This run uses the ASAP7 PDK with modified .lib files. The gates' delay, capacitance and power values were changed, so the results differ from those of the original ASAP7. The other PDK files (.lef, .gds, wire RC) are unchanged.

[config.mk]
export PLATFORM = asap7
export DESIGN_NAME = sim_result_monitor
export DESIGN_NICKNAME = d
export VERILOG_FILES = /design/src/rtl/sim_result_monitor.sv
export SDC_FILE = /design/constraint.sdc
export NUM_CORES = 1
export LEC_CHECK = 0
export BUFFER_PORTS_ARGS = -buffer_cell BUFx4_ASAP7_75t_R
export CORE_MARGIN = 1
export CORE_UTILIZATION = 40
export CORNER = TC
export DETAILED_ROUTE_END_ITERATION = 7
export PLACE_DENSITY_LB_ADDON = 0.12
export SYNTH_ARGS = -nofsm -noshare
export SYNTH_HDL_FRONTEND = slang
export SYNTH_SLANG_ARGS = --single-unit
export TC_NLDM_LIB_FILES = /design/modified/asap7sc7p5t_AO_RVT_TT_nldm_211120.lib /design/modified/asap7sc7p5t_INVBUF_RVT_TT_nldm_220122.lib /design/modified/asap7sc7p5t_OA_RVT_TT_nldm_211120.lib /design/modified/asap7sc7p5t_SIMPLE_RVT_TT_nldm_211120.lib /design/modified/asap7sc7p5t_SEQ_RVT_TT_nldm_220123.lib
[constraint.sdc]
# times in ps, capacitances in fF
create_clock -name iCLOCK -period 636 [get_ports iCLOCK]
set_clock_uncertainty 20 [all_clocks]
set_input_delay 63.6 -clock iCLOCK [delete_from_list [all_inputs] [get_ports iCLOCK]]
set_output_delay 63.6 -clock iCLOCK [all_outputs]
set_load 10 [all_outputs]
[src/rtl/sim_result_monitor.sv]
// Bus-snooping test-result monitor: latches mailbox writes, buffers log words,
// and reports a sticky done/pass/fail/timeout verdict for benches and FPGA builds.
module sim_result_monitor #(
    parameter logic [31:0] P_BASE_ADDR   = 32'h0002_0000,
    parameter int          P_LOG_DEPTH   = 16,
    parameter int          P_LOG_DEPTH_N = 4,
    parameter logic [31:0] P_TIMEOUT     = 32'd75_000_000
) (
    input  logic                     iCLOCK,
    input  logic                     inRESET,
    input  logic                     iMEMORY_REQ,
    input  logic                     iMEMORY_LOCK,
    input  logic [1:0]               iMEMORY_ORDER,
    input  logic                     iMEMORY_RW,
    input  logic [31:0]              iMEMORY_ADDR,
    input  logic [31:0]              iMEMORY_DATA,
    output logic                     oDONE,
    output logic                     oPASS,
    output logic                     oFAIL,
    output logic                     oTIMEOUT,
    output logic [31:0]              oERR_TYPE,
    output logic [31:0]              oERR_NUMBER,
    output logic [31:0]              oERR_RESULT,
    output logic [31:0]              oERR_EXPECT,
    output logic                     oLOG_VALID,
    output logic [31:0]              oLOG_DATA,
    input  logic                     iLOG_ACK,
    output logic [P_LOG_DEPTH_N:0]   oLOG_COUNT,
    output logic                     oLOG_OVERFLOW,
    output logic [1:0]               oDEBUG_STATE
);

    typedef enum logic [1:0] {
        ST_RUN      = 2'd0,
        ST_FIN_PASS = 2'd1,
        ST_FIN_FAIL = 2'd2,
        ST_TMO      = 2'd3
    } state_t;

    localparam logic [P_LOG_DEPTH_N:0]   DEPTH_C = (P_LOG_DEPTH_N + 1)'(P_LOG_DEPTH);
    localparam logic [P_LOG_DEPTH_N:0]   CNT_ONE = 1;
    localparam logic [P_LOG_DEPTH_N-1:0] PTR_ONE = 1;

    state_t                   state, state_next;
    logic                     flag;
    logic [31:0]              wd_count;
    logic                     wd_expire;
    logic                     accept;
    logic                     running;
    logic                     wr_en;
    logic [4:0]               offset;
    logic [31:0]              swapped;
    logic                     finish_wr;

    logic [31:0]              log_mem [P_LOG_DEPTH];
    logic [P_LOG_DEPTH_N-1:0] wr_ptr;
    logic [P_LOG_DEPTH_N-1:0] rd_ptr;
    logic [P_LOG_DEPTH_N:0]   count;
    logic                     log_full;
    logic                     push_req;
    logic                     do_push;
    logic                     do_pop;

    assign accept = iMEMORY_REQ && !iMEMORY_LOCK && iMEMORY_RW &&
                    (iMEMORY_ORDER == 2'h2) &&
                    (iMEMORY_ADDR[31:5] == P_BASE_ADDR[31:5]) &&
                    (iMEMORY_ADDR[1:0] == 2'b00);
    assign running   = (state == ST_RUN);
    assign wr_en     = accept && running;
    assign offset    = iMEMORY_ADDR[4:0];
    assign swapped   = {iMEMORY_DATA[7:0], iMEMORY_DATA[15:8],
                        iMEMORY_DATA[23:16], iMEMORY_DATA[31:24]};
    assign finish_wr = wr_en && (offset == 5'h04);
    assign wd_expire = (P_TIMEOUT != 32'd0) && (wd_count == P_TIMEOUT - 32'd1);

    // Verdict FSM: a finish write takes priority over a same-cycle watchdog expiry.
    always_ff @(posedge iCLOCK or negedge inRESET) begin
        if (!inRESET) begin
            state <= ST_RUN;
        end else begin
            state <= state_next;
        end
    end

    always_comb begin
        state_next = state;
        case (state)
            ST_RUN: begin
                if (finish_wr) begin
                    state_next = flag ? ST_FIN_PASS : ST_FIN_FAIL;
                end else if (wd_expire) begin
                    state_next = ST_TMO;
                end
            end
            default: state_next = state;
        endcase
    end

    assign oDONE        = (state != ST_RUN);
    assign oPASS        = (state == ST_FIN_PASS);
    assign oFAIL        = (state == ST_FIN_FAIL) || (state == ST_TMO);
    assign oTIMEOUT     = (state == ST_TMO);
    assign oDEBUG_STATE = state;

    always_ff @(posedge iCLOCK or negedge inRESET) begin
        if (!inRESET) begin
            wd_count <= 32'd0;
        end else if (running && (P_TIMEOUT != 32'd0)) begin
            wd_count <= wd_count + 32'd1;
        end
    end

    // Mailbox registers; the flag bit is D[24], i.e. bit 0 of the byte-swapped word.
    always_ff @(posedge iCLOCK or negedge inRESET) begin
        if (!inRESET) begin
            flag        <= 1'b0;
            oERR_TYPE   <= 32'd0;
            oERR_NUMBER <= 32'd0;
            oERR_RESULT <= 32'd0;
            oERR_EXPECT <= 32'd0;
        end else if (wr_en) begin
            case (offset)
                5'h00:   flag        <= iMEMORY_DATA[24];
                5'h0C:   oERR_TYPE   <= swapped;
                5'h10:   oERR_NUMBER <= swapped;
                5'h14:   oERR_RESULT <= swapped;
                5'h18:   oERR_EXPECT <= swapped;
                default: ;
            endcase
        end
    end

    // Log FIFO: a pop in the same cycle frees the slot for a push into a full FIFO.
    assign log_full = (count == DEPTH_C);
    assign push_req = wr_en && (offset == 5'h08);
    assign do_pop   = iLOG_ACK && (count != '0);
    assign do_push  = push_req && (!log_full || do_pop);

    always_ff @(posedge iCLOCK or negedge inRESET) begin
        if (!inRESET) begin
            wr_ptr        <= '0;
            rd_ptr        <= '0;
            count         <= '0;
            oLOG_OVERFLOW <= 1'b0;
            for (int i = 0; i < P_LOG_DEPTH; i++) begin
                log_mem[i] <= 32'd0;
            end
        end else begin
            if (do_push) begin
                log_mem[wr_ptr] <= swapped;
                wr_ptr          <= wr_ptr + PTR_ONE;
            end
            if (do_pop) begin
                rd_ptr <= rd_ptr + PTR_ONE;
            end
            if (do_push && !do_pop) begin
                count <= count + CNT_ONE;
            end else if (do_pop && !do_push) begin
                count <= count - CNT_ONE;
            end
            if (push_req && !do_push) begin
                oLOG_OVERFLOW <= 1'b1;
            end
        end
    end

    assign oLOG_VALID = (count != '0);
    assign oLOG_DATA  = log_mem[rd_ptr];
    assign oLOG_COUNT = count;

endmodule

[asap7_excerpts/config.mk]
# Some lines of asap7/config.mk
# The design's config.mk overrides what is set with ?=.
export DONT_USE_CELLS          = *x1p*_ASAP7* *xp*_ASAP7*
export DONT_USE_CELLS          += SDF* ICG*
export MIN_ROUTING_LAYER       ?= M2
export MIN_CLK_ROUTING_LAYER   ?= M4
export MAX_ROUTING_LAYER       ?= M7
[asap7_excerpts/tech.lef]
# Some lines of asap7/lef/asap7_tech_1x_201209.lef
LAYER M2
  TYPE ROUTING ;
  DIRECTION HORIZONTAL ;
  WIDTH 0.018 ;
  PITCH 0.045 0.036 ;
END M2
LAYER M3
  TYPE ROUTING ;
  DIRECTION VERTICAL ;
  PITCH 0.036 ;
  WIDTH 0.018 ;
END M3
LAYER M4
  TYPE ROUTING ;
  DIRECTION HORIZONTAL ;
  PITCH 0.048 ;
  WIDTH 0.024 ;
END M4
LAYER M5
  TYPE ROUTING ;
  DIRECTION VERTICAL ;
  PITCH 0.048 ;
  WIDTH 0.024 ;
END M5
LAYER M6
  TYPE ROUTING ;
  DIRECTION HORIZONTAL ;
  PITCH 0.064 ;
  WIDTH 0.032 ;
END M6
LAYER M7
  TYPE ROUTING ;
  DIRECTION VERTICAL ;
  PITCH 0.064 ;
  WIDTH 0.032 ;
  TYPE ROUTING ;
  DIRECTION VERTICAL ;
END M7
# Some lines of asap7/lef/asap7sc7p5t_28_R_1x_220121a.lef
SITE asap7sc7p5t
  CLASS CORE ;
  SIZE 0.054 BY 0.270 ;
END asap7sc7p5t
[asap7_excerpts/setRC.tcl]
# Some lines of asap7/setRC.tcl
# kohm/um and fF/um, for estimates until the routed wires are extracted.
set_layer_rc -layer M2 -resistance 4.62311E-02 -capacitance 1.84542E-01
set_layer_rc -layer M3 -resistance 3.63251E-02 -capacitance 1.53955E-01
set_layer_rc -layer M4 -resistance 2.03083E-02 -capacitance 1.89434E-01
set_layer_rc -layer M5 -resistance 1.93005E-02 -capacitance 1.71593E-01
set_layer_rc -layer M6 -resistance 1.18619E-02 -capacitance 1.76146E-01
set_layer_rc -layer M7 -resistance 1.25311E-02 -capacitance 1.47030E-01
set_wire_rc -signal -resistance 3.23151E-02 -capacitance 1.73323E-01
set_wire_rc -clock -resistance 5.13971E-02 -capacitance 1.44549E-01
[asap7_excerpts/modified/cells.lib]
/* modified .lib (not the original values) */
/* Excerpt of the modified library that the flow read. It holds, for a selection of cell families,
   the type with the most total area after synthesis of run 1. It also covers part of the worst
   setup path after layout of run 1. Some of that path's arcs have their delay table, with only the
   index points near the path's slews and loads. Where several tables fit an arc's edges, the
   slowest sets its delay; tables that set no delay on this path are left out. The other tables are
   samples, cut to their first index points. All files have the units and conditions of the first.
   Everything else is left out. */
/* /design/modified/asap7sc7p5t_AO_RVT_TT_nldm_211120.lib (modified) */
library (asap7sc7p5t_AO_RVT_TT_nldm_211120) {
  delay_model : table_lookup;
  capacitive_load_unit (1,ff);
  leakage_power_unit : "1pW";
  time_unit : "1ps";
  voltage_unit : "1V";
  input_threshold_pct_fall : 50;
  input_threshold_pct_rise : 50;
  nom_voltage : 0.7;
  output_threshold_pct_fall : 50;
  output_threshold_pct_rise : 50;
  slew_lower_threshold_pct_fall : 10;
  slew_lower_threshold_pct_rise : 10;
  slew_upper_threshold_pct_fall : 90;
  slew_upper_threshold_pct_rise : 90;
  lu_table_template (delay_template_7x7_x1) {
    variable_1 : input_net_transition;
    variable_2 : total_output_net_capacitance;
  }
  cell (AO21x1_ASAP7_75t_R) {
    area : 0.08748;
    leakage_power () {
      value : 179.573;
    }
    pin (Y) {
      direction : output;
      function : "(A1 * A2) + (B)";
      timing () {
        related_pin : "B";
        timing_sense : positive_unate;
        timing_type : combinational;
        when : "(!A1 * A2)";
        cell_fall (delay_template_7x7_x1) {
          index_1 ("5, 10");
          index_2 ("1.44, 2.88");
          values ( \
            "13.3623, 16.3116", \
            "14.0615, 17.0091" \
          );
        }
      }
    }
    pin (A1) {
      direction : input;
      capacitance : 0.533784;
    }
    pin (A2) {
      direction : input;
      capacitance : 0.547219;
    }
    pin (B) {
      direction : input;
      capacitance : 0.547908;
    }
  }
}
/* /design/modified/asap7sc7p5t_INVBUF_RVT_TT_nldm_220122.lib (modified) */
library (asap7sc7p5t_INVBUF_RVT_TT_nldm_211120) {
  lu_table_template (delay_template_7x7_x1) {
    variable_1 : input_net_transition;
    variable_2 : total_output_net_capacitance;
  }
  cell (BUFx10_ASAP7_75t_R) {
    area : 0.20412;
    pin (Y) {
      direction : output;
      function : "A";
      timing () {
        related_pin : "A";
        timing_sense : positive_unate;
        timing_type : combinational;
        cell_fall (delay_template_7x7_x1) {
          index_1 ("20, 40, 80");
          index_2 ("92.16, 184.32");
          values ( \
            "54.5901, 83.1314", \
            "61.0433, 89.5127", \
            "71.502, 99.9635" \
          );
        }
      }
    }
    pin (A) {
      direction : input;
      capacitance : 1.35177;
    }
  }
  cell (BUFx2_ASAP7_75t_R) {
    area : 0.0729;
    leakage_power () {
      value : 140.519;
    }
    pin (Y) {
      direction : output;
      function : "A";
    }
    pin (A) {
      direction : input;
      capacitance : 0.598392;
    }
  }
  cell (INVx1_ASAP7_75t_R) {
    area : 0.04374;
    leakage_power () {
      value : 78.7846;
    }
    pin (Y) {
      direction : output;
      function : "!A";
      timing () {
        related_pin : "A";
        timing_sense : negative_unate;
        timing_type : combinational;
        cell_rise (delay_template_7x7_x1) {
          index_1 ("5, 10");
          index_2 ("0.72, 1.44");
          values ( \
            "6.42365, 9.15236", \
            "8.0904, 10.8028" \
          );
        }
      }
    }
    pin (A) {
      direction : input;
      capacitance : 0.545537;
    }
  }
}
/* /design/modified/asap7sc7p5t_OA_RVT_TT_nldm_211120.lib (modified) */
library (asap7sc7p5t_OA_RVT_TT_nldm_211120) {
  lu_table_template (delay_template_7x7_x1) {
    variable_1 : input_net_transition;
    variable_2 : total_output_net_capacitance;
  }
  power_lut_template (power_template_7x7_x1) {
    variable_1 : input_transition_time;
    variable_2 : total_output_net_capacitance;
  }
  cell (OA211x2_ASAP7_75t_R) {
    area : 0.11664;
    pin (Y) {
      direction : output;
      function : "(A1 * B * C) + (A2 * B * C)";
      timing () {
        related_pin : "C";
        timing_sense : positive_unate;
        timing_type : combinational;
        when : "(A1 * A2 * B)";
        cell_fall (delay_template_7x7_x1) {
          index_1 ("160, 320");
          index_2 ("1.44, 2.88");
          values ( \
            "63.1443, 66.4996", \
            "86.4466, 90.439" \
          );
        }
      }
    }
    pin (A1) {
      direction : input;
      capacitance : 0.434402;
    }
    pin (A2) {
      direction : input;
      capacitance : 0.460048;
    }
    pin (B) {
      direction : input;
      capacitance : 0.350493;
    }
    pin (C) {
      direction : input;
      capacitance : 0.359964;
    }
  }
  cell (OA21x2_ASAP7_75t_R) {
    area : 0.10206;
    leakage_power () {
      value : 279.181;
    }
    pin (Y) {
      direction : output;
      function : "(A1 * B) + (A2 * B)";
      internal_power () {
        related_pin : "B";
        when : "(!A1 * A2)";
        rise_power (power_template_7x7_x1) {
          index_1 ("5, 10");
          index_2 ("1.44, 2.88");
          values ( \
            "0.188795, 0.197919", \
            "0.18477, 0.193619" \
          );
        }
      }
    }
    pin (A1) {
      direction : input;
      capacitance : 0.493669;
    }
    pin (A2) {
      direction : input;
      capacitance : 0.520553;
    }
    pin (B) {
      direction : input;
      capacitance : 0.509662;
    }
  }
}
/* /design/modified/asap7sc7p5t_SIMPLE_RVT_TT_nldm_211120.lib (modified) */
library (asap7sc7p5t_SIMPLE_RVT_TT_nldm_211120) {
  lu_table_template (delay_template_7x7_x1) {
    variable_1 : input_net_transition;
    variable_2 : total_output_net_capacitance;
  }
  power_lut_template (power_template_7x7_x1) {
    variable_1 : input_transition_time;
    variable_2 : total_output_net_capacitance;
  }
  cell (AND2x2_ASAP7_75t_R) {
    area : 0.08748;
    leakage_power () {
      value : 155.777;
    }
    pin (Y) {
      direction : output;
      function : "(A * B)";
    }
    pin (A) {
      direction : input;
      capacitance : 0.468826;
    }
    pin (B) {
      direction : input;
      capacitance : 0.510532;
    }
  }
  cell (AND3x1_ASAP7_75t_R) {
    area : 0.08748;
    pin (Y) {
      direction : output;
      function : "(A * B * C)";
      timing () {
        related_pin : "B";
        timing_sense : positive_unate;
        timing_type : combinational;
        cell_fall (delay_template_7x7_x1) {
          index_1 ("5, 10");
          index_2 ("0.72, 1.44");
          values ( \
            "11.7623, 13.9194", \
            "13.2517, 15.4178" \
          );
        }
      }
    }
    pin (A) {
      direction : input;
      capacitance : 0.572062;
    }
    pin (B) {
      direction : input;
      capacitance : 0.536425;
    }
    pin (C) {
      direction : input;
      capacitance : 0.535721;
    }
  }
  cell (FAx1_ASAP7_75t_R) {
    area : 0.20412;
    leakage_power () {
      value : 328.893;
    }
    pin (CON) {
      direction : output;
      function : "(!A * !B) + (!A * !CI) + (!B * !CI)";
      timing () {
        related_pin : "A";
        timing_sense : negative_unate;
        timing_type : combinational;
        cell_rise (delay_template_7x7_x1) {
          index_1 ("5, 10, 20");
          index_2 ("0.72, 1.44");
          values ( \
            "13.2119, 17.0876", \
            "14.3124, 18.2251", \
            "16.2816, 20.1894" \
          );
        }
      }
    }
    pin (SN) {
      direction : output;
      function : "(A * B * !CI) + (A * !B * CI) + (!A * B * CI) + (!A * !B * !CI)";
    }
    pin (A) {
      direction : input;
      capacitance : 1.97312;
    }
    pin (B) {
      direction : input;
      capacitance : 2.15645;
    }
    pin (CI) {
      direction : input;
      capacitance : 1.61402;
    }
  }
  cell (NAND2x1_ASAP7_75t_R) {
    area : 0.08748;
    leakage_power () {
      value : 83.0243;
    }
    pin (Y) {
      direction : output;
      function : "(!A) + (!B)";
      timing () {
        related_pin : "A";
        timing_sense : negative_unate;
        timing_type : combinational;
        cell_rise (delay_template_7x7_x1) {
          index_1 ("5, 10");
          index_2 ("0.72, 1.44, 2.88");
          values ( \
            "6.53757, 8.40502, 12.0474", \
            "7.61827, 9.54702, 13.1772" \
          );
        }
      }
      internal_power () {
        related_pin : "B";
        rise_power (power_template_7x7_x1) {
          index_1 ("5, 10");
          index_2 ("0.72, 1.44, 2.88");
          values ( \
            "0.304415, 0.316525, 0.326332", \
            "0.292439, 0.301927, 0.312901" \
          );
        }
      }
    }
    pin (A) {
      direction : input;
      capacitance : 1.03969;
    }
    pin (B) {
      direction : input;
      capacitance : 1.03985;
    }
  }
  cell (NOR2x1_ASAP7_75t_R) {
    area : 0.08748;
    leakage_power () {
      value : 91.0897;
    }
    pin (Y) {
      direction : output;
      function : "(!A * !B)";
      timing () {
        related_pin : "A";
        timing_sense : negative_unate;
        timing_type : combinational;
        cell_rise (delay_template_7x7_x1) {
          index_1 ("5, 10, 20");
          index_2 ("0.72, 1.44, 2.88");
          values ( \
            "6.7422, 8.78036, 12.7955", \
            "7.83449, 9.88874, 13.9248", \
            "9.56874, 11.8546, 15.9123" \
          );
        }
      }
    }
    pin (A) {
      direction : input;
      capacitance : 0.851156;
    }
    pin (B) {
      direction : input;
      capacitance : 0.864603;
    }
  }
  cell (OR3x1_ASAP7_75t_R) {
    area : 0.08748;
    leakage_power () {
      value : 114.592;
    }
    pin (Y) {
      direction : output;
      function : "(A) + (B) + (C)";
      timing () {
        related_pin : "C";
        timing_sense : positive_unate;
        timing_type : combinational;
        cell_fall (delay_template_7x7_x1) {
          index_1 ("10, 20, 40");
          index_2 ("0.72, 1.44, 2.88");
          values ( \
            "19.7703, 22.2161, 26.2623", \
            "21.1905, 23.6329, 27.6623", \
            "23.6983, 26.1648, 30.2221" \
          );
        }
      }
    }
    pin (A) {
      direction : input;
      capacitance : 0.567849;
    }
    pin (B) {
      direction : input;
      capacitance : 0.53094;
    }
    pin (C) {
      direction : input;
      capacitance : 0.531214;
    }
  }
  cell (TIEHIx1_ASAP7_75t_R) {
    area : 0.04374;
    leakage_power () {
      value : 0.938211;
    }
    pin (H) {
      direction : output;
      function : "1";
    }
  }
  cell (XOR2x2_ASAP7_75t_R) {
    area : 0.16038;
    leakage_power () {
      value : 402.016;
    }
    pin (Y) {
      direction : output;
      function : "(A * !B) + (!A * B)";
      timing () {
        related_pin : "A";
        timing_sense : positive_unate;
        timing_type : combinational;
        when : "!B";
        cell_rise (delay_template_7x7_x1) {
          index_1 ("5, 10, 20");
          index_2 ("1.44, 2.88, 5.76");
          values ( \
            "18.1419, 21.2187, 26.4918", \
            "19.0919, 22.1666, 27.4396", \
            "20.8535, 23.9139, 29.1685" \
          );
        }
      }
    }
    pin (A) {
      direction : input;
      capacitance : 0.865587;
    }
    pin (B) {
      direction : input;
      capacitance : 0.913709;
    }
  }
}
/* /design/modified/asap7sc7p5t_SEQ_RVT_TT_nldm_220123.lib (modified) */
library (asap7sc7p5t_SEQ_RVT_TT_nldm_220123) {
  lu_table_template (delay_template_7x7) {
    variable_1 : input_net_transition;
    variable_2 : total_output_net_capacitance;
  }
  power_lut_template (passive_power_template_7x1) {
    variable_1 : input_transition_time;
  }
  cell (DFFASRHQNx1_ASAP7_75t_R) {
    area : 0.37908;
    leakage_power () {
      value : 236.615;
    }
    pin (QN) {
      direction : output;
      function : "IQN";
      timing () {
        related_pin : "CLK";
        timing_sense : non_unate;
        timing_type : rising_edge;
        cell_fall (delay_template_7x7) {
          index_1 ("5, 10, 20");
          index_2 ("2.88, 5.76, 11.52");
          values ( \
            "38.9853, 46.7743, 59.3108", \
            "39.9883, 47.7772, 60.3165", \
            "41.9376, 49.7279, 62.2682" \
          );
        }
      }
    }
    pin (CLK) {
      direction : input;
      capacitance : 0.444383;
      internal_power () {
        when : "(!D * !RESETN * !SETN * !QN)";
        rise_power (passive_power_template_7x1) {
          index_1 ("5, 10");
          values ( \
            "0.416542, 0.412008" \
          );
        }
      }
    }
    pin (D) {
      direction : input;
      capacitance : 0.539212;
    }
    pin (RESETN) {
      direction : input;
      capacitance : 0.710198;
    }
    pin (SETN) {
      direction : input;
      capacitance : 1.03627;
    }
    ff (IQN,IQNN) {
      clear : "!SETN";
      clocked_on : "CLK";
      next_state : "!D";
      preset : "!RESETN";
    }
  }
}
(results with the modified .lib)
**Yosys cells after proc, flatten, opt, wreduce, memory -nomap -nowiden**

Index checks and enable logic that the tools add are counted.

- Bits of input ports: 72
- Output and inout port bits: 173
- Logic and storage cells: 94
- Bits in registers: 689

- Eq/ne operators: 13
- Magnitude comparators: 3
- Add/sub/neg operators: 5
- Bitwise operators: 2
- Reductions and logical operators: 33
- Mux-type cells: 11

Operator list:

| cell | count |
|---|---|
| 512-bit bitwise mux | 1 |
| 32-bit binary-select mux with 4-bit select | 1 |
| 32-bit demux with 4-bit select | 1 |
| 32-bit 2-to-1 mux | 3 |
| 32-bit by 1-bit adder with 32-bit output, second input constant | 1 |
| 32-bit by 27-bit equality test with 1-bit output, second input constant | 1 |
| 27-bit by 13-bit equality test with 1-bit output, second input constant | 1 |
| 5-bit equality test, second input constant | 4 |
| 1-bit logical AND | 14 |
| 2-bit AND reduction | 6 |
| 5-bit by 4-bit equality test with 1-bit output, second input constant | 2 |
| 5-bit >= comparator, second input constant | 2 |
| 5-bit 2-to-1 mux | 2 |
| 4-bit inverter with 5-bit output | 2 |
| 4-bit by 1-bit adder with 4-bit output, second input constant | 2 |
| 2-bit equality test, second input constant | 3 |
| 2-bit 2-to-1 mux | 3 |
| 2-bit nonzero test | 3 |
| 5-bit by 1-bit adder with 5-bit output, second input constant | 1 |
| 5-bit by 3-bit equality test with 1-bit output, second input constant | 1 |
| 5-bit logical NOT | 1 |
| 5-bit by 1-bit < comparator with 1-bit output, second input constant | 1 |
| 5-bit nonzero test | 1 |
| 5-bit by 1-bit subtractor with 5-bit output, second input constant | 1 |
| other kinds (4) | 9 |

**Longest topological paths before layout**

Gate-level depths: netlist of run 1.

- Depth after elaboration: 13
- Gate-level depth with buffers: 13
- Mapped depth without buffers: 11

**Worst setup path after synthesis of run 1**

OpenSTA, ideal clock, no wires.

- Path type: reg2reg
- Start: register count[4], in the netlist oLOG_COUNT[4]
- End: register count[4], in the netlist oLOG_COUNT[4]
- Setup slack: 275.1 ps
- Buffers on the path: 2
- Arrival time: 330.0 ps
- Clock period less this slack: 360.9 ps
- Data required time: 605.1 ps
- Setup time: 10.9 ps
- Stages on the path, launching flop included: 14
- Cells stage by stage: DFFASRHQNx1 > INVx1 > AND3x1 > OR5x1 > BUFx2 > OR3x1 > BUFx2 > INVx1 > FAx1 > INVx1 > OR4x1 > OR3x1 > OA21x2 > XNOR2x2

- Word-level cells in the longest chain between the ends: 7
- Elaborated cells between the ends (all ways): 15
- Those cells by class: add/sub (2); eq/ne (1); mux (2); reduce/logical (10)

Ends and longest elaborated chain:

| element | line | source |
|---|---|---|
| start, declared | 58 | `logic [P_LOG_DEPTH_N:0] count;` |
| start signal, assigned | 157 | `count <= count + CNT_ONE;` |
| start signal, assigned | 159 | `count <= count - CNT_ONE;` |
| parallel branches: the longest is 7 deep, another holds 5-bit by 1-bit subtractor with 5-bit output | n/a |  |

Several ways; the timed one is not identified. The select of a mux whose other input is x is not followed.
A chain may end at the register's enable or synchronous reset.

**Final worst setup path of run 1**

- Start: register rd_ptr[0]
- End: output oLOG_DATA[6]

- Word-level cells in the longest chain between the ends: 4

Ends and longest elaborated chain:

| element | line | source |
|---|---|---|
| start, declared | 57 | `logic [P_LOG_DEPTH_N-1:0] rd_ptr;` |
| start signal, assigned | 154 | `rd_ptr <= rd_ptr + PTR_ONE;` |
| 4-bit inverter with 5-bit output (implied by the code) | 168 | `assign oLOG_DATA = log_mem[rd_ptr];` |
| 32-bit binary-select mux with 4-bit select | 168 |  |
| 32-bit 2-to-1 mux (implied by the code) (2 in a row) | 168 |  |
| end, declared | 26 | `output logic [31:0] oLOG_DATA,` |

No other way between the ends. The select of a mux whose other input is x is not followed.

**The excerpt's cells in the synthesized netlist of run 1**

Cells by type:

| cell | count | area (um^2) |
|---|---|---|
| DFFASRHQNx1 | 689 | 261.186 |
| NAND2x1 | 823 | 71.996 |
| OA21x2 | 693 | 70.728 |
| OA211x2 | 173 | 20.179 |
| BUFx2 | 226 | 16.475 |
| INVx1 | 333 | 14.565 |
| AO21x1 | 121 | 10.585 |
| OR3x1 | 103 | 9.010 |
| AND2x2 | 79 | 6.911 |
| AND3x1 | 50 | 4.374 |
| XOR2x2 | 22 | 3.528 |
| NOR2x1 | 7 | 0.612 |
| FAx1 | 2 | 0.408 |
| TIEHIx1 | 1 | 0.044 |
| other types (12) | 268 | 28.737 |
| all cells | 3590 | 519.340 |

**Cell delays on the worst setup path of the routed design of run 1**

Loads are pin plus wire capacitance. Wire resistance can move a delay away from a plain table lookup.

- Path type: reg2out
- Clock arrival at the launching flip-flop: 92.4 ps

Arcs:

| cell | arc | transitions | input wire delay (ps) | input slew (ps) | fanout | load capacitance (fF) | cell delay (ps) |
|---|---|---|---|---|---|---|---|
| DFFASRHQNx1 | CLK -> QN | rise -> fall | 0.0 | 15.7 | 4 | 6.52 | 50.0 |
| BUFx10 | A -> Y | fall -> fall | 1.3 | 37.4 | 137 | 112.89 | 40.3 |
| OA211x2 | C -> Y | fall -> fall | 76.6 | 244.9 | 1 | 1.14 | 74.7 |
| OR3x1 | C -> Y | fall -> fall | 0.2 | 15.9 | 1 | 0.82 | 20.9 |
| AND3x1 | B -> Y | fall -> fall | 0.1 | 9.5 | 1 | 0.59 | 12.7 |
| AO21x1 | B -> Y | fall -> fall | 0.0 | 7.1 | 1 | 1.68 | 14.0 |
| BUFx4 | A -> Y | fall -> fall | 0.5 | 10.6 | 1 | 10.22 | 32.9 |

- Arrival time: 417.5 ps
- Data required time: 552.4 ps
- Setup slack: 134.9 ps

(results with the modified .lib)
==> flow_summary_export.csv, run 1 <==
group,metric,value,unit
outcome,status,"finished, violations left",
outcome,violations,"max-slew violations",
final_layout,final_nets,4415,
critical_path,endpoint_kind,"output pin",
drt,routedWlPerCell,2.70,um
clock_network,cts_buffer_depth,3,
pwr,total_power,4.54,mW
timing,maxSlewViolCount,75,
synthesis,synth_cell_types,26,
synthesis,syn-instance-count,3590,
final_layout,layout-drive-gt1-share,32.8,%
timing,rsz0062_at_grt,"no",
grt,grt_usage,10.4,%
die,fp.dieW,38.0,um
clock_network,cts_inserted_buffers,38,
clock_network,cts.sinks,689,
synthesis,synthSimpleGateAreaFrac,19.8,%
drt,post-route-drc-count,0,
synthesis,synthAdderAreaFrac,0.0786,%
synthesis,synth_compound_area_share,20.9,%
final_layout,post-route-util,45.2,%
drt,drt-pass1-iter-count,4,
timing,worst_slew_pin_slew,357,ps
critical_path,startpoint,"rd_ptr[0]",
synthesis,ys_ff_latch,689,
timing,finalHoldViolCount,0,
hold_path,holdCritPathClass,"input pin to flip-flop",
pwr,p_seq_share,38.1,%
synthesis,yosysWarnings,1,
grt,grt_first_pass_wirelength,18.8,mm
die,start_util,40.2,%
drt,ant_nets,0,
timing,clock.fmax,2.00,GHz
drt,via_count,35800,
critical_path,path_buf_inv,2,
critical_path,cpPeakStageDelay,75,ps
placement,gp_congestion,0.555,
drt,drt_iter0_drc,752,
grt,grt_max_degree,138,
synthesis,synth-xor-area-share,1.11,%
placement,postPlaceCellArea,564,sq um
die,dieArea,1450,sq um
clock_network,cts.htree.levels,2,
pwr,peakVddDrop,5.45,mV
hold_path,worst_hold_startpoint,"iMEMORY_DATA[18]",
timing,tns,0,ps
critical_path,critPathMaxFanout,137,
synthesis,avgSynthCellArea,0.145,sq um
final_layout,layoutNonFillerInstCount,4700,
drt,via_per_inst,7.63,
critical_path,crit_family,"compound AO/OA/AOI/OAI gates",
final_layout,diodes,0,
synthesis,synth_comb_area_leader,"compound AO/OA/AOI/OAI gates",
placement,io_buffers,244,
clock_network,tritoncts,"built",
grt,gr-total-overflow,0,
synthesis,synthesis.area,519,sq um
die,coreArea,1290,sq um
grt,grt_pass1_vias,31200,
critical_path,path_cells,"BUFx10 -> OA211x2 -> OR3x1 -> AND3x1 -> AO21x1 -> BUFx4",
drt,totalWireLength,12.7,mm
clock_network,clock_latency,94,ps
timing,slew_headroom,-11.7,%
critical_path,crit_type,"flip-flop to output pin",
final_layout,mostFrequentLayoutCells,"NAND2x1, OA21x2, DFFASRHQNx1, TIEHIx1, INVx1",
synthesis,ys_seq_area_share,50.3,%
final_layout,final_common_cell,"NAND2x1",
timing,post-route-period-util,78.8,%
flow_run,drv_cap,0,
critical_path,r2r-start,"oDEBUG_STATE[0]",
die,num_rows,133,
die,die-height,38.0,um
critical_path,crit_arrival,417,ps
clock_network,cts-root-buf,"BUFx8",
pwr,power_frac_comb,35.1,%
pwr,switchingPower,1.34,mW
critical_path,cp_data_required_time,552,ps
pwr,power.internal,3.20,mW
pwr,leakagePower,600,nW
pwr,powerDensity,7770,nW/um^2
pwr,pwr-share-clk,26.8,%
clock_network,clk_pin_slew,16,ps
timing,period_needed,501,ps
critical_path,crit_slowest_cell,"OA211x2",
critical_path,start_kind,"flip-flop",
pwr,sw_frac_of_total,29.4,%
die,io_pins,245,
final_layout,fin_area,584,sq um
timing,setup_viol,0,
placement,dp_hpwl,7.69,mm
final_layout,syn_to_final_growth,12.4,%
placement,post-place-cells,4590,
==> layer usage <==
metal	routed length [um]	global-route usage, %	vias to the layer above
M6	0	0	0
M4	937	1.74	228
M3	6420	21.8	1797
M7	0	0	-
M1	-	-	12400
M2	5100	25.6	21400
M5	233	1.35	0
==> kinds of logic after synthesis <==
group                      count (synthesis)
adders and majority gates                  2
DFF                                      689
AOI/OAI and AO/OA                       1047
xor gates and xnor gates                  36
and+or+nand+nor                         1161
buffers and inverters                    654
other                                      1
==> timing repair <==
| action | 4_1_cts | 5_1_grt |
|---|---|---|
| setup buffers | 0 | 0 |
| hold buffers | 43 | 1 |
| endpoints found under the hold margin | 747 | 1 |
| endpoints found under the setup margin | 0 | 0 |
==> cell type report <==
cell class	instances	area (sq um)
fillers	6652	708
flip-flops and latches	689	261
multi-input cells	2246	217
repair buffers	344	34.7
tie cells	689	30.1
clock buffers	53	14.6
inverters	333	14.6
well taps	333	9.71
clock inverters	13	1.37
==> worst paths after layout <==
kind	end	slack [ps]	depth (start not counted)
min	oERR_TYPE[10]	8	3
min reg2reg	log_mem[314]	21	2
min in group asynchronous	log_mem[44]	27	5
max reg2reg	log_mem[501]	221	7
max	oLOG_DATA[6]	135	6
max in group asynchronous	log_mem[29]	442	5
==> power groups by stage <==
stage                     registers (mW)  clock network (mW)  logic (mW)
final                               1.73                1.22        1.59
after global routing                1.73                1.27        1.65
after CTS                           1.73                1.23        1.60
after detailed placement            1.77                   0        1.59
after global placement              1.77                   0        1.59
after floorplan                     1.76                   0        1.29
==> tightest hold or removal path, cell delays in order <==
cell and delay [ps]:
BUFx2 14, BUFx4 32, OA21x2 21
==> flip-flops by register name, indices dropped and copies added (netlist names), 2 cells and up <==
| name | count |
|---|---|
| oERR_NUMBER | 32 |
| oERR_TYPE | 32 |
| oERR_RESULT | 32 |
| wd_count | 32 |
| oERR_EXPECT | 32 |
| log_mem | 512 |
| rd_ptr | 4 |
| wr_ptr | 4 |
| oLOG_COUNT | 5 |
| oDEBUG_STATE | 2 |
==> synthesized netlist by cell type <==
| library cell | number | share of area, % |
|---|---|---|
| OR4x1 | 35 | 0.69 |
| INVx1 | 333 | 2.8 |
| NOR3x1 | 1 | 0.031 |
| BUFx6f | 24 | 0.67 |
| BUFx3 | 71 | 1.2 |
| AND4x1 | 3 | 0.059 |
| AOI21x1 | 4 | 0.090 |
| AND5x1 | 4 | 0.090 |
| XNOR2x2 | 14 | 0.43 |
| BUFx2 | 226 | 3.2 |
| OA21x2 | 693 | 14 |
| AND2x2 | 79 | 1.3 |
| OR3x1 | 103 | 1.7 |
| AND3x1 | 50 | 0.84 |
| OAI21x1 | 54 | 1.2 |
| OR5x1 | 11 | 0.25 |
| DFFASRHQNx1 | 689 | 50 |
| XOR2x2 | 22 | 0.68 |
| NAND2x1 | 823 | 14 |
| TIEHIx1 | 1 | 0.0084 |
| AO221x1 | 2 | 0.056 |
| OR2x2 | 45 | 0.76 |
| NOR2x1 | 7 | 0.12 |
| FAx1 | 2 | 0.079 |
| OA211x2 | 173 | 3.9 |
| AO21x1 | 121 | 2.0 |
==> metrics by stage <==
stage,worst slack (ps),hold WS (ps)
after global routing,121,0.530
after global placement,188,19.8
after floorplan,275,19.9
after detailed placement,186,20.6
final,135,7.77
after CTS,133,0.110
No activity file was read; power rests on OpenSTA's default activity.
==> run 2: changes to the inputs <==
Clock period 636 ps to 500 ps, I/O delays scaled along.
(results with the modified .lib)
==> run 2 against run 1 <==
Compared with the run above:
- wire length increased by 2.1%
- hold slack improved by 1.5 ps
- utilization increased by 0.59 points
- the flow finishes with violations (max-slew violations, negative setup slack)
- clock power increased by 36%
- highest routed layer unchanged
==> flow_summary_export.csv, run 2 (synthesis gave the netlist of run 1 again) <==
group,metric,value,unit
final_layout,largest_reg_flops,512,
placement,gp_congestion,0.544,
die,die-height,38.0,um
clock_network,clock_latency,94,ps
timing,rsz0062_at_grt,"no",
critical_path,crit_type,"flip-flop to output pin",
outcome,status,"finished, violations left",
timing,period_needed,512,ps
outcome,violations,"max-slew violations, negative setup slack",
placement,dp_worst_setup_slack,101,ps
placement,io_buffers,244,
critical_path,r2r-start,"oDEBUG_STATE[0]",
pwr,leakagePower,613,nW
die,start_util,40.2,%
die,io_pins,245,
drt,ant_nets,0,
critical_path,crit_arrival,442,ps
final_layout,fill_cells,6699,
pwr,powerDensity,9970,nW/um^2
final_layout,top_register,"log_mem",
final_layout,post-route-util,45.8,%
die,fp.dieW,38.0,um
final_layout,final_common_cell,"NAND2x1",
critical_path,cpPeakStageDelay,84,ps
critical_path,path_cells,"BUFx10 -> OA211x2 -> OR3x1 -> AND3x1 -> AO21x1 -> BUFx4",
timing,setup_viol,3,
clock_network,cts.sinks,689,
critical_path,cp_data_required_time,430,ps
grt,gr-total-overflow,0,
timing,clock.fmax,1.95,GHz
die,num_rows,133,
flow_run,drv_cap,0,
clock_network,cts_buffer_depth,3,
critical_path,reg2reg_slack,109,ps
final_layout,seqCellArea,261,sq um
critical_path,path_buf_inv,2,
timing,worst_slew_pin_slew,339,ps
final_layout,fin_area,591,sq um
grt,grt_first_pass_wirelength,19.0,mm
final_layout,syn_to_final_growth,13.9,%
drt,via_count,36000,
die,dieArea,1450,sq um
critical_path,endpoint_kind,"output pin",
drt,routedWlPerCell,2.72,um
critical_path,worstRegToRegCells,8,
critical_path,crit_slowest_cell,"OA211x2",
grt,grt_pass1_vias,31300,
timing,slew_headroom,-6.02,%
clock_network,cts-root-buf,"BUFx8",
final_layout,multiInputGateArea,217,sq um
timing,maxSlewViolCount,31,
critical_path,reg2reg_to,"oERR_EXPECT[18]",
placement,post-place-cells,4605,
clock_network,post_cts_resize_count,0,
timing,finalHoldViolCount,0,
drt,post-route-drc-count,0,
final_layout,layout-drive-gt1-share,33.9,%
pwr,total_power,5.90,mW
critical_path,crit_family,"compound AO/OA/AOI/OAI gates",
clock_network,tritoncts,"built",
final_layout,final_nets,4479,
die,coreArea,1290,sq um
clock_network,cts_inserted_buffers,38,
final_layout,mostFrequentLayoutCells,"NAND2x1, OA21x2, DFFASRHQNx1, TIEHIx1, INVx1",
grt,grt_usage,10.6,%
drt,drt_iter0_drc,638,
placement,postPlaceCellArea,567,sq um
clock_network,clk_pin_slew,18,ps
placement,dp_hpwl,7.57,mm
pwr,peakVddDrop,10.7,mV
critical_path,critPathMaxFanout,139,
final_layout,diodes,0,
timing,post-route-period-util,102,%
drt,via_per_inst,7.56,
clock_network,cts.htree.levels,2,
timing,setup_ws,-12.5,ps
final_layout,layoutNonFillerInstCount,4767,
drt,drt-pass1-iter-count,4,
hold_path,holdCritPathClass,"input pin to async pin",
grt,grt_max_degree,194,
drt,totalWireLength,13.0,mm
critical_path,start_kind,"flip-flop",
==> run 2: cell count changes in the layout (fill, tap and decap cells not counted), moves of 3 or more <==
cell    previous run  this run
BUFx8             12         8
BUFx6f            22        45
BUFx2             43        92
BUFx3             35        32
BUFx24             1         5
==> run 2: worst min-delay path: stages <==
cell and delay [ps]:
BUFx2 12, BUFx2 15, BUFx12 22, BUFx6f 34
==> run 2: stage by stage <==
step,setup TNS [ps],hold WS (ps)
5_1_grt,0,0.781
4_1_cts,0,1.45
2_1_floorplan,0,17.7
6_report,-26.7,9.28
3_5_place_dp,0,20.1
3_3_place_gp,0,20.7
==> run 2: power breakdown <==
| group | switching [mW] | internal (mW) |
|---|---|---|
| clock | 0.606 | 1.06 |
| combinational | 1.10 | 0.955 |
| sequential | 0.0137 | 2.17 |
==> run 2: cell type report <==
type                            count  share of cell area, %
Clock inverter                     12                  0.251
Multi-Input combinational cell   2246                   36.8
Inverter                          333                   2.47
Clock buffer                       57                   2.71
Timing Repair Buffer              408                   6.91
Sequential cell                   689                   44.2
Tie cell                          689                   5.10
Tap cell                          333                   1.64
==> run 2: timing repair <==
action,CTS,global route
hold endpoints to repair,705,0
setup buffers,0,0
hold buffers,92,0
==> run 2: how the worst max path moves through the flow <==
| stage | from | depth (start not counted) | endpoint |
|---|---|---|---|
| global placement | iMEMORY_ADDR[29] | 9 | oERR_EXPECT[18] |
| finish | rd_ptr[1] | 6 | oLOG_DATA[9] |
| global route | rd_ptr[1] | 6 | oLOG_DATA[9] |
| CTS | rd_ptr[1] | 7 | oLOG_DATA[20] |
| floorplan | oLOG_COUNT[4] | 13 | oLOG_COUNT[4] |
| detailed placement | iMEMORY_ADDR[29] | 9 | oERR_EXPECT[17] |
==> run 2: per-layer routing <==
layer	part of all wire [%]	global-route usage [%]	routed length (um)
M2	40	25.9	5220
M5	1.9	1.55	245
M3	51	22.6	6600
M7	0	0	0
M4	6.9	1.63	890
M6	0	0	0
==> run 3: changes to the inputs <==
Settings changed: CORE_ASPECT_RATIO set to 1.75, CORE_MARGIN 1 to unset, SLEW_MARGIN set to 0.
(results with the modified .lib)
==> run 3 against run 2 <==
Compared with the run above:
- the run now ends clean
- die area rose by 0.40%
- sequential power barely moved
- combinational power barely moved
- count of clock-buffer cells in the layout fell by 11
- fmax rose by 9.9%
- via count fell by 1.2%
- global-route usage rose by 0.22 points
- critical path depth did not move
- largest power group unchanged
==> flow_summary_export.csv, run 3 (synthesis gave the netlist of run 1 again) <==
group,metric,value,unit
critical_path,crit_type,"flip-flop to output pin",
timing,period_needed,467,ps
final_layout,top_register,"log_mem",
final_layout,mostFrequentLayoutCells,"NAND2x1, OA21x2, DFFASRHQNx1, TIEHIx1, INVx1",
grt,gr-total-overflow,0,
placement,gp_congestion,0.582,
timing,clock.fmax,2.14,GHz
die,num_rows,176,
final_layout,syn_to_final_growth,14.3,%
die,coreArea,1290,sq um
clock_network,cts_inserted_buffers,34,
clock_network,clock_latency,83,ps
die,fp.dieW,29.2,um
die,dieArea,1450,sq um
final_layout,final_nets,4451,
drt,routedWlPerCell,2.76,um
final_layout,diodes,0,
timing,post-route-period-util,93.3,%
grt,grt_usage,10.8,%
drt,via_count,35600,
clock_network,clk_pin_slew,19,ps
final_layout,fill_cells,6683,
die,io_pins,245,
placement,dp_hpwl,8.29,mm
timing,rsz0062_at_grt,"no",
critical_path,start_kind,"flip-flop",
pwr,leakagePower,614,nW
grt,grt_pass1_vias,31700,
timing,finalHoldViolCount,0,
pwr,peakVddDrop,8.81,mV
timing,setup_viol,0,
critical_path,startpoint,"rd_ptr[1]",
critical_path,r2r-start,"oDEBUG_STATE[0]",
timing,worst_slew_pin_slew,258,ps
drt,via_per_inst,7.35,
hold_path,holdPathEnd,"log_mem[446]",
clock_network,cts-root-buf,"BUFx16f",
clock_network,tritoncts,"built",
hold_path,holdCritPathClass,"input pin to flip-flop",
drt,ant_nets,0,
hold_path,worst_hold_startpoint,"iMEMORY_DATA[6]",
timing,maxSlewViolCount,0,
timing,tns,0,ps
final_layout,final_common_cell,"NAND2x1",
critical_path,worstRegToRegCells,8,
clock_network,cts.sinks,689,
placement,io_buffers,244,
placement,post-place-cells,4726,
flow_run,drv_cap,0,
final_layout,layout-drive-gt1-share,33.3,%
critical_path,cp_data_required_time,430,ps
critical_path,reg2reg_to,"log_mem[112]",
drt,drt-pass1-iter-count,4,
die,die-height,49.7,um
critical_path,reg2reg_slack,120,ps
drt,drt_iter0_drc,652,
clock_network,cts_buffer_depth,3,
critical_path,endpoint_kind,"output pin",
pwr,powerDensity,10200,nW/um^2
die,start_util,40.2,%
drt,post-route-drc-count,0,
drt,totalWireLength,13.3,mm
grt,grt_first_pass_wirelength,19.6,mm
outcome,status,"finished, final reports clean",
hold_path,hold_path_depth,3,
final_layout,layoutNonFillerInstCount,4841,
critical_path,crit_arrival,397,ps
critical_path,critPathMaxFanout,129,
clock_network,cts.htree.levels,2,
timing,slew_headroom,19.5,%
grt,grt_max_degree,130,
final_layout,largest_reg_flops,512,
-- run 3: repair_timing --
item                                   4_1_cts  5_1_grt
setup endpoints to repair                    0        0
endpoints found under the hold margin      695        0
hold buffers                                56        0
setup buffers                                0        0
-- run 3: metrics by stage --
stage | setup WS, ps | hold slack, ps | cell area, sq um | total power [mW] | utilization, %
after global placement | 95.1 | 20.1 | 571 | 4.31 | 44.2
after floorplan | 139 | 17.7 | 549 | 3.87 | -
final | 33.5 | 10.5 | 594 | 6.06 | 46.0
after CTS | 48.6 | 0.210 | 594 | 6.08 | 46.0
after global routing | 25.6 | 6.29 | 594 | 6.18 | 46.0
after detailed placement | 93.6 | 20.3 | 571 | 4.31 | 44.2
-- run 3: how the worst max path moves through the flow --
stage / slack (ps) / depth (start not counted) / end
floorplan: 139 / 13 / oLOG_COUNT[4]
global placement: 95 / 9 / log_mem[111]
detailed placement: 94 / 9 / log_mem[111]
CTS: 49 / 6 / oLOG_DATA[16]
global route: 26 / 6 / oLOG_DATA[11]
finish: 33 / 6 / oLOG_DATA[11]
-- run 3: layout make-up --
class,count,area [sq um],share of cell area [%]
clock buffers,46,17.3,2.92
clock inverters,13,1.72,0.290
inverters,333,14.6,2.46
multi-input cells,2246,217,36.6
flip-flops and latches,689,261,44.0
well taps,441,12.9,2.17
tie cells,689,30.1,5.08
repair buffers,384,38.6,6.50
-- run 3: critical path, cell delays in order, from the launching register on --
cell and delay [ps]:
DFFASRHQNx1 48, BUFx10 47, OA211x2 70, OR3x1 20, AND3x1 14, AO21x1 16
BUFx4 34
-- run 3: layer usage --
layer | wire length [um] | track usage (%) | vias up | share of wire, %
M7 | 0 | 0 | - | 0
M6 | 0 | 0 | 0 | 0
M5 | 298 | 1.82 | 2 | 2.2
M4 | 944 | 1.57 | 206 | 7.1
M3 | 7130 | 24.2 | 1770 | 53
M2 | 4970 | 24.7 | 21100 | 37
M1 | - | - | 12500 | -
-- run 3: power breakdown --
group	switching [mW]	internal [mW]	total, mW
combinational	1.12	0.953	2.07
sequential	0.0178	2.17	2.18
clock	0.582	1.22	1.80
